### config.mk
export PLATFORM = ihp-sg13g2
export DESIGN_NAME = zircon_led_shifter
export DESIGN_NICKNAME = d
export VERILOG_FILES = /design/src/rtl/zircon_led_shifter_pkg.sv /design/src/rtl/zircon_led_shifter_tick_gen.sv /design/src/rtl/zircon_led_shifter.sv
export SDC_FILE = /design/constraint.sdc
export NUM_CORES = 1
export LEC_CHECK = 0
export ABC_AREA = 1
export BUFFER_PORTS_ARGS = -buffer_cell sg13g2_buf_2
export CAP_MARGIN = 15
export CORE_ASPECT_RATIO = 0.6
export CORE_UTILIZATION = 30
export CTS_BUF_LIST = sg13g2_buf_2 sg13g2_buf_4 sg13g2_buf_8
export DETAILED_ROUTE_END_ITERATION = 7
export SETUP_SLACK_MARGIN = 0.02
export SKIP_CTS_REPAIR_TIMING = 1
export SLEW_MARGIN = 20
export SYNTH_ARGS = -nofsm -noshare
export SYNTH_HDL_FRONTEND = slang
export SYNTH_SLANG_ARGS = --single-unit
export TNS_END_PERCENT = 20
### constraint.sdc
create_clock -name csi_clk -period 2.7 [get_ports csi_clk]
set_input_delay 0.135 -clock csi_clk [delete_from_list [all_inputs] [get_ports csi_clk]]
set_output_delay 0.135 -clock csi_clk [all_outputs]
set_load 0.005 [all_outputs]
### src/rtl/zircon_led_shifter_pkg.sv
// Shared types and defaults for the LED bar serialiser: FSM encoding,
// LED width and the all-off pattern for the active-low LED bar.
package zircon_led_shifter_pkg;

  localparam int LED_W = 8;
  localparam logic [LED_W-1:0] BLANK_DEFAULT = 8'hFF;

  typedef enum logic [2:0] {
    ST_IDLE     = 3'd0,
    ST_LOAD     = 3'd1,
    ST_SHIFT_LO = 3'd2,
    ST_SHIFT_HI = 3'd3,
    ST_LATCH    = 3'd4
  } state_t;

  function automatic logic in_frame(input state_t s);
    case (s)
      ST_LOAD, ST_SHIFT_LO, ST_SHIFT_HI, ST_LATCH: in_frame = 1'b1;
      default:                                     in_frame = 1'b0;
    endcase
  endfunction

endpackage

### src/rtl/zircon_led_shifter_tick_gen.sv
// Free-running period counter; tick is high for one cycle on the terminal count.
// Also intended for POV column timing.
module zircon_tick_gen #(
  parameter int PERIOD = 50000
) (
  input  logic clk,
  input  logic reset,
  output logic tick
);

  localparam int CNT_W = (PERIOD > 1) ? $clog2(PERIOD) : 1;
  localparam logic [CNT_W-1:0] LAST = CNT_W'(PERIOD - 1);

  logic [CNT_W-1:0] cnt;
  logic [CNT_W-1:0] cnt_nxt;

  always_comb begin
    cnt_nxt = cnt;
    if (cnt == LAST) begin
      cnt_nxt = '0;
    end else begin
      cnt_nxt = cnt + CNT_W'(1);
    end
  end

  // tick is registered from the next count so it lines up with cnt == LAST
  always_ff @(posedge clk) begin
    if (reset) begin
      cnt  <= '0;
      tick <= 1'b0;
    end else begin
      cnt  <= cnt_nxt;
      tick <= (cnt_nxt == LAST);
    end
  end

endmodule

### src/rtl/zircon_led_shifter.sv
// Serialises the LED pattern MSB-first into a 74HC595-style latch, then strobes STCP.
// Frames start on a refresh tick, a tick held pending while busy, or a pattern change.
module zircon_led_shifter
  import zircon_led_shifter_pkg::*;
#(
  parameter int                 DATA_W         = LED_W,
  parameter int                 CLK_DIV        = 4,
  parameter int                 REFRESH_CYCLES = 50000,
  parameter logic [DATA_W-1:0]  BLANK_VALUE    = DATA_W'(BLANK_DEFAULT)
) (
  input  logic              csi_clk,
  input  logic              rsi_reset,
  input  logic [DATA_W-1:0] led_data,
  input  logic              led_control,
  output logic              ser_data,
  output logic              ser_clk,
  output logic              ser_latch,
  output logic              busy,
  output logic              frame_done
);

  localparam int DIV_W = $clog2(CLK_DIV + 1);
  localparam int BIT_W = (DATA_W > 1) ? $clog2(DATA_W) : 1;
  localparam logic [DIV_W-1:0] DIV_LAST = DIV_W'(CLK_DIV - 1);

  state_t            state, state_nxt;
  logic [DIV_W-1:0]  div_cnt, div_cnt_nxt;
  logic [BIT_W-1:0]  bit_cnt, bit_cnt_nxt;
  logic [DATA_W-1:0] shadow, shadow_nxt;
  logic [DATA_W-1:0] last_sent, last_sent_nxt;
  logic [DATA_W-1:0] tgt;
  logic              pending, pending_nxt;
  logic              ser_data_nxt;
  logic              tick;
  logic              start;
  logic              div_end;

  zircon_tick_gen #(.PERIOD(REFRESH_CYCLES)) u_tick_gen (
    .clk   (csi_clk),
    .reset (rsi_reset),
    .tick  (tick)
  );

  assign tgt     = led_control ? led_data : BLANK_VALUE;
  assign div_end = (div_cnt == DIV_LAST);
  assign start   = tick | pending | (tgt != last_sent);

  always_comb begin
    state_nxt     = state;
    div_cnt_nxt   = div_cnt;
    bit_cnt_nxt   = bit_cnt;
    shadow_nxt    = shadow;
    last_sent_nxt = last_sent;
    pending_nxt   = pending;
    ser_data_nxt  = ser_data;

    case (state)
      ST_IDLE: begin
        if (start) begin
          state_nxt = ST_LOAD;
        end else begin
          state_nxt = ST_IDLE;
        end
      end
      ST_LOAD: begin
        shadow_nxt    = tgt;
        last_sent_nxt = tgt;
        bit_cnt_nxt   = BIT_W'(DATA_W - 1);
        div_cnt_nxt   = '0;
        state_nxt     = ST_SHIFT_LO;
      end
      ST_SHIFT_LO: begin
        if (div_end) begin
          div_cnt_nxt = '0;
          state_nxt   = ST_SHIFT_HI;
        end else begin
          div_cnt_nxt = div_cnt + DIV_W'(1);
        end
      end
      ST_SHIFT_HI: begin
        if (!div_end) begin
          div_cnt_nxt = div_cnt + DIV_W'(1);
        end else if (bit_cnt == BIT_W'(0)) begin
          div_cnt_nxt = '0;
          state_nxt   = ST_LATCH;
        end else begin
          div_cnt_nxt = '0;
          shadow_nxt  = {shadow[DATA_W-2:0], 1'b0};
          bit_cnt_nxt = bit_cnt - BIT_W'(1);
          state_nxt   = ST_SHIFT_LO;
        end
      end
      ST_LATCH: begin
        if (div_end) begin
          div_cnt_nxt = '0;
          state_nxt   = ST_IDLE;
        end else begin
          div_cnt_nxt = div_cnt + DIV_W'(1);
        end
      end
      default: begin
        div_cnt_nxt = '0;
        state_nxt   = ST_IDLE;
      end
    endcase

    // A tick landing inside a frame (LOAD included) is remembered; repeats collapse.
    if (state == ST_IDLE) begin
      pending_nxt = pending;
    end else if (tick) begin
      pending_nxt = 1'b1;
    end else if (state == ST_LOAD) begin
      pending_nxt = 1'b0;
    end else begin
      pending_nxt = pending;
    end

    // SER only moves while entering/inside the low half of a bit
    if (state_nxt == ST_SHIFT_LO) begin
      ser_data_nxt = shadow_nxt[DATA_W-1];
    end else begin
      ser_data_nxt = ser_data;
    end
  end

  // State, datapath and outputs; outputs decode the next state so they align with it
  always_ff @(posedge csi_clk) begin
    if (rsi_reset) begin
      state      <= ST_IDLE;
      div_cnt    <= '0;
      bit_cnt    <= '0;
      shadow     <= '0;
      last_sent  <= ~BLANK_VALUE;
      pending    <= 1'b0;
      ser_data   <= 1'b0;
      ser_clk    <= 1'b0;
      ser_latch  <= 1'b0;
      busy       <= 1'b0;
      frame_done <= 1'b0;
    end else begin
      state      <= state_nxt;
      div_cnt    <= div_cnt_nxt;
      bit_cnt    <= bit_cnt_nxt;
      shadow     <= shadow_nxt;
      last_sent  <= last_sent_nxt;
      pending    <= pending_nxt;
      ser_data   <= ser_data_nxt;
      ser_clk    <= (state_nxt == ST_SHIFT_HI);
      ser_latch  <= (state_nxt == ST_LATCH);
      busy       <= in_frame(state_nxt);
      frame_done <= (state == ST_LATCH) && (state_nxt == ST_IDLE);
    end
  end

endmodule

### ihp-sg13g2_excerpts/config.mk
# Excerpt of ihp-sg13g2/config.mk
# The design's config.mk overrides what is set with ?=.
export DONT_USE_CELLS += \
sg13g2_lgcp_1 \
sg13g2_sighold \
sg13g2_slgcp_1 \
sg13g2_dfrbp_2
export IO_PLACER_V ?= Metal2
export IO_PLACER_H ?= Metal3
export MIN_ROUTING_LAYER    ?= Metal2
export MAX_ROUTING_LAYER    ?= Metal5
### ihp-sg13g2_excerpts/tech.lef
# Excerpt of ihp-sg13g2/lef/sg13g2_tech.lef
LAYER Metal1
  TYPE ROUTING ;
  DIRECTION HORIZONTAL ;
  PITCH 0.42 ;
  WIDTH 0.16 ;
END Metal1
LAYER Metal2
  TYPE ROUTING ;
  DIRECTION VERTICAL ;
  PITCH 0.48 ;
  WIDTH 0.20 ;
END Metal2
LAYER Metal3
  TYPE ROUTING ;
  DIRECTION HORIZONTAL ;
  PITCH 0.42 ;
  WIDTH 0.20 ;
END Metal3
LAYER Metal4
  TYPE ROUTING ;
  DIRECTION VERTICAL ;
  PITCH 0.48 ;
  WIDTH 0.20 ;
END Metal4
LAYER Metal5
  TYPE ROUTING ;
  DIRECTION HORIZONTAL ;
  PITCH 0.42 ;
  WIDTH 0.20 ;
END Metal5
# Excerpt of ihp-sg13g2/lef/sg13g2_stdcell.lef
SITE CoreSite
  CLASS CORE ;
  SIZE 0.48 BY 3.78 ;
END CoreSite
### ihp-sg13g2_excerpts/setRC.tcl
# Excerpt of ihp-sg13g2/setRC.tcl
# Resistance in kohm and capacitance in pF, per um of wire. Final timing uses extracted values instead.
set_layer_rc -layer Metal2 -resistance 2.53519E-03 -capacitance 1.69121E-04
set_layer_rc -layer Metal3 -resistance 1.54329E-03 -capacitance 1.82832E-04
set_layer_rc -layer Metal4 -resistance 6.31424E-04 -capacitance 1.66454E-04
set_layer_rc -layer Metal5 -resistance 6.84051E-04 -capacitance 8.57431E-05
set_wire_rc -signal -resistance 2.07259E-03 -capacitance 1.73072E-04
set_wire_rc -clock -resistance 2.48603E-03 -capacitance 1.44812E-04
### ihp-sg13g2_excerpts/cells.lib
/* Parts of the Liberty data used for synthesis and timing (excerpt, values as in the source).
   Cells: for some kinds of gate, the type with the most instances after synthesis (run 1). It also
   covers part of the worst setup path after layout (run 1). Some of that path's arcs have their
   delay table, in full. Everything else is left out. */
/* ihp-sg13g2/lib/sg13g2_stdcell_typ_1p20V_25C.lib */
library (sg13g2_stdcell_typ_1p20V_25C) {
  delay_model : table_lookup;
  capacitive_load_unit (1,pf);
  leakage_power_unit : "1pW";
  time_unit : "1ns";
  voltage_unit : "1V";
  input_threshold_pct_fall : 50;
  input_threshold_pct_rise : 50;
  nom_temperature : 25;
  nom_voltage : 1.2;
  output_threshold_pct_fall : 50;
  output_threshold_pct_rise : 50;
  slew_lower_threshold_pct_fall : 20;
  slew_lower_threshold_pct_rise : 20;
  slew_upper_threshold_pct_fall : 80;
  slew_upper_threshold_pct_rise : 80;
  operating_conditions (sg13g2_stdcell_typ_1p20V_25C) {
    process : 1;
    temperature : 25;
    voltage : 1.2;
  }
  lu_table_template (TIMING_DELAY_7x7ds1) {
    variable_1 : input_net_transition;
    variable_2 : total_output_net_capacitance;
  }
  cell (sg13g2_dfrbpq_1) {
    area : 48.9888;
    cell_leakage_power : 510.516;
    pin (Q) {
      direction : "output";
      function : "IQ";
      timing () {
        related_pin : "CLK";
        timing_sense : non_unate;
        timing_type : rising_edge;
        cell_rise (TIMING_DELAY_7x7ds1) {
          index_1 ("0.0186, 0.0966, 0.174, 0.3294, 0.6408, 1.263, 2.5074");
          index_2 ("0.001, 0.0234, 0.039, 0.0648, 0.108, 0.18, 0.3");
          values ( \
            "0.156312, 0.221556, 0.264872, 0.336742, 0.456284, 0.655461, 0.98727", \
            "0.193883, 0.259702, 0.303134, 0.374646, 0.494267, 0.693571, 1.02603", \
            "0.219552, 0.28525, 0.328671, 0.400172, 0.519756, 0.718981, 1.05283", \
            "0.258003, 0.323679, 0.367198, 0.438686, 0.558207, 0.75734, 1.0894", \
            "0.313349, 0.378983, 0.422406, 0.494019, 0.613563, 0.812697, 1.14462", \
            "0.389671, 0.455303, 0.498808, 0.570266, 0.689911, 0.889149, 1.22102", \
            "0.492522, 0.55849, 0.601935, 0.673454, 0.793027, 0.992345, 1.32417" \
          );
        }
      }
    }
    pin (CLK) {
      direction : "input";
      capacitance : 0.00276968;
    }
    pin (D) {
      direction : "input";
      capacitance : 0.00141962;
    }
    pin (RESET_B) {
      direction : "input";
      capacitance : 0.00508666;
    }
    ff (IQ,IQN) {
      clear : "RESET_B'";
      clocked_on : "CLK";
      next_state : "D";
    }
  }
  cell (sg13g2_nand2_1) {
    area : 7.2576;
    cell_leakage_power : 81.2456;
    pin (Y) {
      direction : "output";
      function : "!(A*B)";
      timing () {
        related_pin : "A";
        timing_sense : negative_unate;
        timing_type : combinational;
        cell_fall (TIMING_DELAY_7x7ds1) {
          index_1 ("0.0186, 0.0966, 0.174, 0.3294, 0.6408, 1.263, 2.5074");
          index_2 ("0.001, 0.0234, 0.039, 0.0648, 0.108, 0.18, 0.3");
          values ( \
            "0.0301493, 0.124142, 0.187883, 0.29313, 0.469409, 0.762919, 1.25192", \
            "0.0529312, 0.165599, 0.230177, 0.335584, 0.511926, 0.805905, 1.2946", \
            "0.0657727, 0.201198, 0.27019, 0.377409, 0.55381, 0.84744, 1.33675", \
            "0.083334, 0.257155, 0.338092, 0.455491, 0.636576, 0.930417, 1.41947", \
            "0.108238, 0.339725, 0.442995, 0.58445, 0.789091, 1.09727, 1.58804", \
            "0.142924, 0.458353, 0.594399, 0.778627, 1.03151, 1.38982, 1.91688", \
            "0.191579, 0.617376, 0.80621, 1.05328, 1.38733, 1.84044, 2.47157" \
          );
        }
      }
    }
    pin (A) {
      direction : "input";
      capacitance : 0.00288593;
    }
    pin (B) {
      direction : "input";
      capacitance : 0.00297812;
    }
  }
  cell (sg13g2_nor2_1) {
    area : 7.2576;
    cell_leakage_power : 82.9235;
    pin (Y) {
      direction : "output";
      function : "!(A+B)";
      timing () {
        related_pin : "A";
        timing_sense : negative_unate;
        timing_type : combinational;
        cell_rise (TIMING_DELAY_7x7ds1) {
          index_1 ("0.0186, 0.0966, 0.174, 0.3294, 0.6408, 1.263, 2.5074");
          index_2 ("0.001, 0.0234, 0.039, 0.0648, 0.108, 0.18, 0.3");
          values ( \
            "0.0419479, 0.172917, 0.262696, 0.410879, 0.65908, 1.07259, 1.76256", \
            "0.0656106, 0.20404, 0.294121, 0.442904, 0.691418, 1.10509, 1.79543", \
            "0.078468, 0.231196, 0.322426, 0.471306, 0.720053, 1.13415, 1.82326", \
            "0.0942048, 0.278964, 0.376611, 0.528871, 0.778382, 1.19248, 1.88214", \
            "0.113173, 0.354733, 0.468592, 0.635964, 0.89528, 1.31255, 2.0027", \
            "0.138483, 0.462657, 0.607311, 0.806095, 1.09842, 1.54006, 2.23976", \
            "0.171975, 0.607649, 0.801928, 1.06065, 1.41535, 1.92632, 2.68189" \
          );
        }
      }
    }
    pin (A) {
      direction : "input";
      capacitance : 0.00304068;
    }
    pin (B) {
      direction : "input";
      capacitance : 0.00291906;
    }
  }
}
# Word-level counts from Yosys, hierarchy flattened
# Cells that the tools add are included.
# word_totals
input_bits	11
ff_bits	48
# op_classes
bitwise_logic	3
n_eq_ne	14
n_reduce_logical	10
addsub	3
muxes	19
# ops
operator	count
equality test 16 bit (second input constant)	2
two-way mux 8 bit	3
two-way mux 3 bit	7
adder 16 x 1 -> 16 bit (second input constant)	1
two-way mux 16 bit	1
case mux 8 bit (2 select lines)	1
equality test 3 x 2 -> 1 bit (second input constant)	5
case mux 3 bit (5 select lines)	1
case mux 3 bit (2 select lines)	2
logical NOT 3 bit	3
inequality test 8 bit	1
equality test 3 x 1 -> 1 bit (second input constant)	2
equality test 3 bit (second input constant)	2
two-way mux 1 bit	4
inequality test 2 bit (second input constant)	2
nonzero test 2 bit	2
OR reduction 4 bit	1
adder 3 x 1 -> 3 bit (second input constant)	1
AND reduction 3 bit	1
OR reduction 3 bit	1
subtractor 3 x 1 -> 3 bit (second input constant)	1
bitwise OR 1 bit	2
AND reduction 2 bit	1
logical AND 1 bit	1
inverter 1 bit	1

# Logic depth before layout (Yosys ltp)
# Gate-level depths: netlist (run 1).
# logic_depth
word_depth	8
depth_mapped	12

# Modules after synthesis
# From an unflattened synthesis (run 1), not the netlist that was laid out.
# hier_totals
hier_cells	285
hier_area_um2	4287.2
# by_module_without_submodules
mod	cells_per_inst	area_per_inst_um2	n_inst	seq_area_each_um2
zircon_led_shifter	189	2784.8	1	1469.7
zircon_tick_gen	96	1502.3	1	832.8

# Least setup slack after synthesis (run 1)
# No wires, ideal clock.
# synth_path
kind	flip-flop to flip-flop
from	register u_tick_gen.cnt[0]
to	register u_tick_gen.tick
setup_ns	0.122
path_stages_with_launch	11
arrival_time_ns	1.225
required_ns	2.578
synth_period_minus_slack_ns	1.347
path_slack_ns	1.353
path_cell_list	dfrbpq_1 > nand2_2 > nor2_2 > nand4_1 > nor3_2 > nand4_1 > nor2_1 > nand2_1 > nand2b_1 > nand3_1 > nor2_1
# synth_between
elab_chain_cells	3
elab_cells_between_ends	4
classes_between	add/sub (1); eq/ne (2); mux (1)
# synth_lines
item	line	rtl
start: declaration	zircon_led_shifter_tick_gen.sv:14	logic [CNT_W-1:0] cnt;
start signal: assignment	zircon_led_shifter_tick_gen.sv:32	cnt <= cnt_nxt;
adder 16 x 1 -> 16 bit or equality test 16 bit (tied branches)	zircon_led_shifter_tick_gen.sv:22, zircon_led_shifter_tick_gen.sv:19	
two-way mux 16 bit (*)	zircon_led_shifter_tick_gen.sv:19	if (cnt == LAST) begin
equality test 16 bit (*)	zircon_led_shifter_tick_gen.sv:33	tick <= (cnt_nxt == LAST);
end signal: assignment	zircon_led_shifter_tick_gen.sv:33	
end: declaration	zircon_led_shifter_tick_gen.sv:8	output logic tick
# Every way passes the cells marked *; elsewhere a longest branch is shown, timed or not.
# A chain may end at the register's enable or synchronous reset.

# Final worst setup path (run 1)
# Ends and elaborated chain as after synthesis.

# Cells and area after synthesis (run 1), for the excerpt's cell types
# synth_cell_usage
cell_type	count	total_area_um2
dfrbpq_1	47	2302.5
nand2_1	46	333.8
nor2_1	44	319.3
types not in the excerpt (24)	148	1320.7
all cells	285	4276.4

# Worst setup path after layout (run 1), arc by arc
# With extracted wires. A load is pins plus wire; the timer also models wire resistance, so a delay can differ from the table's value at that load.
# layout_path_start
kind	flip-flop to flip-flop
launch_clock_arrival_ns	0.1716
# layout_arcs
cell_type	pins	edge_in_out	input_wire_delay_ns	input_slew_ns	load_cap_pF	cell_delay_ns
dfrbpq_1	CLK->Q	rise->rise	0.0000	0.0291	0.0196	0.2156
nand2_2	B->Y	rise->fall	0.0002	0.0871	0.0148	0.0878
nor2_2	A->Y	fall->rise	0.0002	0.0607	0.0248	0.1268
nand4_1	A->Y	rise->fall	0.0003	0.1186	0.0219	0.2659
nor3_2	C->Y	fall->rise	0.0003	0.2701	0.0151	0.1743
nand4_1	A->Y	rise->fall	0.0001	0.1564	0.0161	0.2303
nor2_1	B->Y	fall->rise	0.0003	0.2157	0.0096	0.1431
nand2_1	A->Y	rise->fall	0.0001	0.1231	0.0036	0.0713
nand2b_1	B->Y	fall->rise	0.0000	0.0505	0.0038	0.0458
nand3_1	A->Y	rise->fall	0.0000	0.0356	0.0086	0.0962
nor2_1	A->Y	fall->rise	0.0001	0.0951	0.0018	0.0699
# layout_path_end
arrival_time_ns	1.7004
required_ns	2.7495
path_slack_ns	1.0492

==> out/summary.md, run 1 <==
* result of the run: completed
* routed wire length: 7063 um
* Final setup viols: 0
* die footprint: 24,110 um^2
* Max Fclk: 0.6057 GHz
* Sw Pwr: 300.3 uW
* share of the yosys chip area belonging to registers: 53.84%
* Total Routing Usage GR: 4.160%
* Die W: 189.1 um
* dominant cells by area after synthesis: sg13g2_dfrbpq_1, sg13g2_nand2_1, sg13g2_nor2_1, sg13g2_a21oi_1, sg13g2_nor3_1
* Std-Cell Rows: 24
* element type at the critical path start: flop
* vias in the first global route: 2,035
* pins over their slew limit: 0
* sequential share of power: 64.3%
* DRC: 0
* Gate Count Post-Synth: 285
* Clock Tree Buf Depth: 2
* cell breakdown of the critical path: nand2_2 > nor2_2 > nand4_1 > nor3_2 > nand4_1 > nor2_1 > nand2_1 > nand2b_1 > nand3_1 > nor2_1
* clock tree from TritonCTS: done
* initial antenna violation count: 0
* top cells by count, synth: sg13g2_dfrbpq_1, sg13g2_nand2_1, sg13g2_nor2_1
* required time worst endpoint: 2750 ps
* Final Wtd Congestion: 0.4531
* count of synthesis-stage warnings from yosys: 1
* Port Buf Inserts: 15
* clock share of power: 25.7%
* pins over their fanout limit: 0
* mean routed wirelength per cell: 19.73 um
* Net Sw Frac: 18.41%
* library cell contributing the largest single delay on the critical path: sg13g2_nand4_1
* most area-hungry cell type in the Yosys netlist: sg13g2_dfrbpq_1
* CTS Buf Count: 9
* clock root cell: sg13g2_buf_8
* Int Pwr: 1330 uW
* Power Dens Cells: 327.7 nW/um^2
* worst hold-check path type: input port to flop
* largest net degree at the start of global routing: 9
* clock-pin slew reported for the worst setup and hold paths after clock tree synthesis: 30 ps
* DR pass1 iterations: 4
* Min Clock Period, post-route: 1651 ps
* slew at the pin closest to its max-slew limit: 340.3 ps
* endpoint type of the worst setup path: flop
* layout cell share with drive strength beyond 1: 7.542%
* most frequent cell after synthesis: sg13g2_dfrbpq_1
* period utilisation layout: 61.14%
* nets: 370
* setup tns final: 0 ps
* number of buffer and inverter instances along the worst setup path: 0
* # Max-Cap Violations: 0
* Max rail drop VDD: 3366 uV
* Comb pwr share: 10.0%
* well-tap cell count: 0
* Leakage Power: 0.5747 uW
* Synth-to-Final Area Change: 16.38%
* post-synth design cell area: 4277 um^2
* die height: 127.5 um
* vias per std cell: 5.587
* Core ar.: 13,930 um^2
* Largest stage delay, worst path: 270 ps
* antenna viol nets, final: 0
* detailed-placement wirelength estimate: 5522 um
* total power of the final layout: 1631 uW
* worst slew margin relative to its limit: 86.43%
* dominant synthesized flop cell: sg13g2_dfrbpq_1
* distinct cell type count after synthesis: 27
* wire length of the first global-routing pass: 11,290 um
* Inserted Diodes: 0
* maximum fanout encountered on the critical timing path: 6
* number of inserted filler cells in the final layout: 907
* H-tree level count: 3
* Avg Synthesized Cell Area: 15.01 um^2
* effective utilization at floorplan: 30.69%
* Hold Vio Cnt, Final: 0
* data arrival time of the critical path: 1700 ps
* category of the critical setup timing path: flop to flop
* RSZ-0062 raised after global routing: no
* I/O pin cnt: 16
* largest delay contributor family on the critical path: simple AND/OR/NAND/NOR gates
* fraction of synthesized cell area taken by the top area cell type: 53.84%
* detailed router's first-iteration violation count: 120
* worst-case clock skew: 3.736 ps
* flop and latch count out of synthesis: 47
* global route total overflow: 0
* number of clock sinks seen by CTS: 47
* via count: 2,000
* clock latency on the worst-skew pair: 170 ps
## power groups by stage
| stage | Sequential [uW] | Combinational (uW) | Clock [uW] |
|---|---|---|---|
| after floorplan | 1050 | 117 | 0 |
| after global placement | 1060 | 157 | 0 |
| after detailed placement | 1060 | 161 | 0 |
| after CTS | 1050 | 162 | 433 |
| after global routing | 1050 | 188 | 457 |
| final | 1050 | 163 | 419 |
## sequential cells by signal, indices dropped and copies added, names as in the netlist
signal,flops
u_tick_gen.cnt,16
pending,1
ser_clk,1
frame_done,1
ser_data,1
bit_cnt,3
ser_latch,1
shadow,8
state,2
busy,1
last_sent,8
div_cnt,3
u_tick_gen.tick,1
## kinds of logic (layout without fill, tap and decap cells)
group           Yosys count  in the layout  synth area share, %
simple gates            148            148                28.38
buf+inv                  39             66                5.346
flops                    47             47                53.84
xor+xnor                  7              7                2.376
compound gates           43             43                9.881
other cells               1             47               0.1697
## through the flow
| stage | utilization, % | hold slack, ps | setup WS, ps | instance area (um^2) | instances |
|---|---|---|---|---|---|
| finish | 35.72 | 138.5 | 1049 | 4977 | 358 |
| detailed placement | 34.15 | 270.4 | 1066 | 4759 | 348 |
| floorplan | - | 256.6 | 1353 | 4610 | 331 |
| global route | 35.72 | 139.9 | 840.1 | 4977 | 358 |
| CTS | 35.72 | 132.1 | 1045 | 4977 | 358 |
| global placement | 34.15 | 269.7 | 1103 | 4759 | 348 |
## final timing paths
| kind | start | to | slack (ps) | cells past startpoint |
|---|---|---|---|---|
| max | u_tick_gen.cnt[0] | u_tick_gen.tick | 1050 | 10 |
| min | rsi_reset | u_tick_gen.cnt[13] | 140 | 2 |
| max reg2reg | u_tick_gen.cnt[0] | u_tick_gen.tick | 1050 | 10 |
| min reg2reg | div_cnt[2] | div_cnt[2] | 280 | 1 |
## routing by layer
layer / track usage (%) / part of all wire, % / up-vias / wire (um)
Metal3: 8.285 / 53 / 42 / 3745
Metal5: 0 / 0 / - / 0
Metal4: 0 / 3.3 / 0 / 233
Metal2: 8.277 / 44 / 889 / 3084
Metal1: - / - / 1069 / -
## layout make-up
| type | count | area [um^2] | share of cell area, % |
|---|---|---|---|
| flip-flops and latches | 47 | 2302 | 46.26 |
| multi-input cells | 198 | 1738 | 34.93 |
| tie cells | 47 | 341.1 | 6.854 |
| clock buffers | 9 | 212.3 | 4.265 |
| repair buffers | 25 | 208.7 | 4.192 |
| inverters | 31 | 168.7 | 3.390 |
| clock inverters | 1 | 5.443 | 0.1094 |
## layout by cell type (no fill, tap or decap)
cell type	n
sg13g2_nor3_2	1
sg13g2_dfrbpq_1	47
sg13g2_xnor2_1	5
sg13g2_nor2b_1	6
sg13g2_nand2_2	1
sg13g2_buf_1	10
sg13g2_nand4_1	6
sg13g2_buf_2	15
sg13g2_nand2b_1	6
sg13g2_and2_1	3
sg13g2_xor2_1	2
sg13g2_nor3_1	21
sg13g2_nor4_1	1
sg13g2_nand3_1	8
sg13g2_nand3b_1	1
sg13g2_inv_1	32
sg13g2_tiehi	47
sg13g2_nand2_1	46
sg13g2_nor2_2	1
sg13g2_a22oi_1	5
sg13g2_a21o_1	2
sg13g2_and3_1	2
sg13g2_or2_1	1
sg13g2_a21oi_1	29
sg13g2_nor2_1	44
sg13g2_a221oi_1	3
sg13g2_buf_8	9
sg13g2_o21ai_1	4
Note: power is estimated with default switching activity, not from simulation.
==> run 2, diff against run 1 <==
==> constraint.sdc (replaced) <==
create_clock -name csi_clk -period 1.35 [get_ports csi_clk]
set_input_delay 0.0675 -clock csi_clk [delete_from_list [all_inputs] [get_ports csi_clk]]
set_output_delay 0.0675 -clock csi_clk [all_outputs]
set_load 0.005 [all_outputs]
==> out/summary.md, run 2 (synthesized netlist as in run 1, its figures left out) <==
* end point of the worst hold path: u_tick_gen.cnt[12]
* Total Routing Usage GR: 4.111%
* vias per std cell: 5.301
* via count: 1,993
* Max Fclk: 0.7388 GHz
* clock-pin slew reported for the worst setup and hold paths after clock tree synthesis: 30 ps
* worst setup slack before clock tree synthesis: -0.7121 ps
* biggest registers after layout: u_tick_gen.cnt: 16 flops, last_sent: 8 flops, shadow: 8 flops
* RSZ-0062 raised after global routing: yes
* initial antenna violation count: 0
* Min Clock Period, post-route: 1354 ps
* well-tap cell count: 0
* most frequent cells in the layout: sg13g2_tiehi, sg13g2_dfrbpq_1, sg13g2_nand2_1, sg13g2_nor2_1, sg13g2_inv_1
* data arrival time of the critical path: 1410 ps
* pins over their slew limit: 0
* die height: 127.5 um
* DRC: 0
* Hold Vio Cnt, Final: 0
* library cell contributing the largest single delay on the critical path: sg13g2_dfrbpq_2
* CTS Buf Count: 9
* DR pass1 iterations: 4
* # Max-Cap Violations: 0
* worst slew margin relative to its limit: 91.23%
* Port Buf Inserts: 15
* standard cell area after detailed placement: 4844 um^2
* Leakage Power: 0.5606 uW
* worst hold path stage count: 2
* H-tree level count: 3
* Final Wtd Congestion: 0.4562
* element type at the critical path start: flop
* endpoint type of the worst setup path: flop
* period utilisation layout: 100.3%
* Std-Cell Rows: 24
* nets: 388
* clock root cell: sg13g2_buf_8
* setup tns final: -3.574 ps
* pins over their fanout limit: 0
* Final setup viols: 1
* hold wc startpoint: rsi_reset
* wire length of the first global-routing pass: 11,040 um
* effective utilization at floorplan: 30.69%
* vias in the first global route: 2,049
* number of clock sinks seen by CTS: 47
* slew at the pin closest to its max-slew limit: 220.0 ps
* global route total overflow: 0
* Reg with most FFs: u_tick_gen.cnt
* antenna viol nets, final: 0
* Max rail drop VDD: 6925 uV
* Final Instance Area: 5189 um^2
* violated checks: negative setup slack
* leading cell type in the layout, fill and taps excluded: sg13g2_tiehi
* die footprint: 24,110 um^2
* Final Core Density: 37.24%
* category of the critical setup timing path: flop to flop
* Power Dens Cells: 634.4 nW/um^2
* worst r2r dst: u_tick_gen.tick
* required time worst endpoint: 1400 ps
* I/O pin cnt: 16
* routed wire length: 7314 um
* maximum fanout encountered on the critical timing path: 4
* largest net degree at the start of global routing: 9
* detailed-placement wirelength estimate: 5447 um
* clock tree from TritonCTS: done
* clock latency on the worst-skew pair: 180 ps
* worst-case clock skew: 3.087 ps
* setup slack after layout: -3.574 ps
* worst-case reg-to-reg path depth: 12
* Die W: 189.1 um
* Inserted Diodes: 0
* layout cell share with drive strength beyond 1: 13.56%
* number of standard cells in the layout, taps in and fillers out: 376
* cell breakdown of the critical path: nand2_1 > nor2_2 > nand4_1 > buf_2 > nor3_2 > nand4_1 > buf_2 > nor2_2 > nand2_2 > nand2b_1 > nand3_1 > nor2_1
* Clock Tree Buf Depth: 2
* result of the run: complete, but fails checks
* reg-to-reg setup timing slack: -4 ps
* Core ar.: 13,930 um^2
* mean routed wirelength per cell: 19.45 um
* # placed instances: 359
* Largest stage delay, worst path: 200 ps
* FF-to-FF Start: u_tick_gen.cnt[2]
* Synth-to-Final Area Change: 21.34%
* number of buffer and inverter instances along the worst setup path: 2
* detailed router's first-iteration violation count: 133
* flip-flop count of the largest register after layout: 16
* worst hold-check path type: input port to flop
* largest delay contributor family on the critical path: simple AND/OR/NAND/NOR gates
==> run 2: final cells by class <==
cell class              instances  area [um^2]
fillers                       911         8745
flip-flops and latches         47         2308
multi-input cells             198         1800
repair buffers                 43        352.0
tie cells                      47        341.1
clock buffers                   9        212.3
inverters                      31        170.6
clock inverters                 1        5.443
==> run 2: worst max-delay path by stage <==
stage                       from         endpoint  slack (ps)  depth (start not counted)
2_1_floorplan  u_tick_gen.cnt[0]  u_tick_gen.tick           3                         10
3_3_place_gp   u_tick_gen.cnt[1]  u_tick_gen.tick          70                         11
3_5_place_dp   u_tick_gen.cnt[1]  u_tick_gen.tick        -0.7                         11
4_1_cts        u_tick_gen.cnt[1]  u_tick_gen.tick         -60                         10
5_1_grt        u_tick_gen.cnt[2]  u_tick_gen.tick        -170                         12
6_report       u_tick_gen.cnt[2]  u_tick_gen.tick          -4                         12
==> run 2: metal layers <==
layer	routed length [um]	up-vias	GRT usage [%]	part of all wire, %
Metal4	150	0	0.09692	2.1
Metal2	3479	857	8.432	48
Metal1	-	1104	-	-
Metal3	3684	32	7.930	50
Metal5	0	-	0	0
==> run 2: through the flow <==
stage	hold slack [ps]	total power (uW)
floorplan	222.6	2335
global placement	263.8	2439
detailed placement	268.8	2448
CTS	73.70	3303
global route	81.97	3421
finish	77.48	3292
==> run 2: power by group <==
| part | switching [uW] | total, uW | internal [uW] |
|---|---|---|---|
| registers | 49.0 | 2100 | 2050 |
| clock network | 348 | 841 | 492 |
| logic | 215 | 353 | 138 |
==> run 2: worst register-to-register path: cells and delay by family (launching register included) <==
kind | cells | stage delay (ps)
and+or+nand+nor | 10 | 800
buffers and inverters | 2 | 230
DFF | 1 | 200
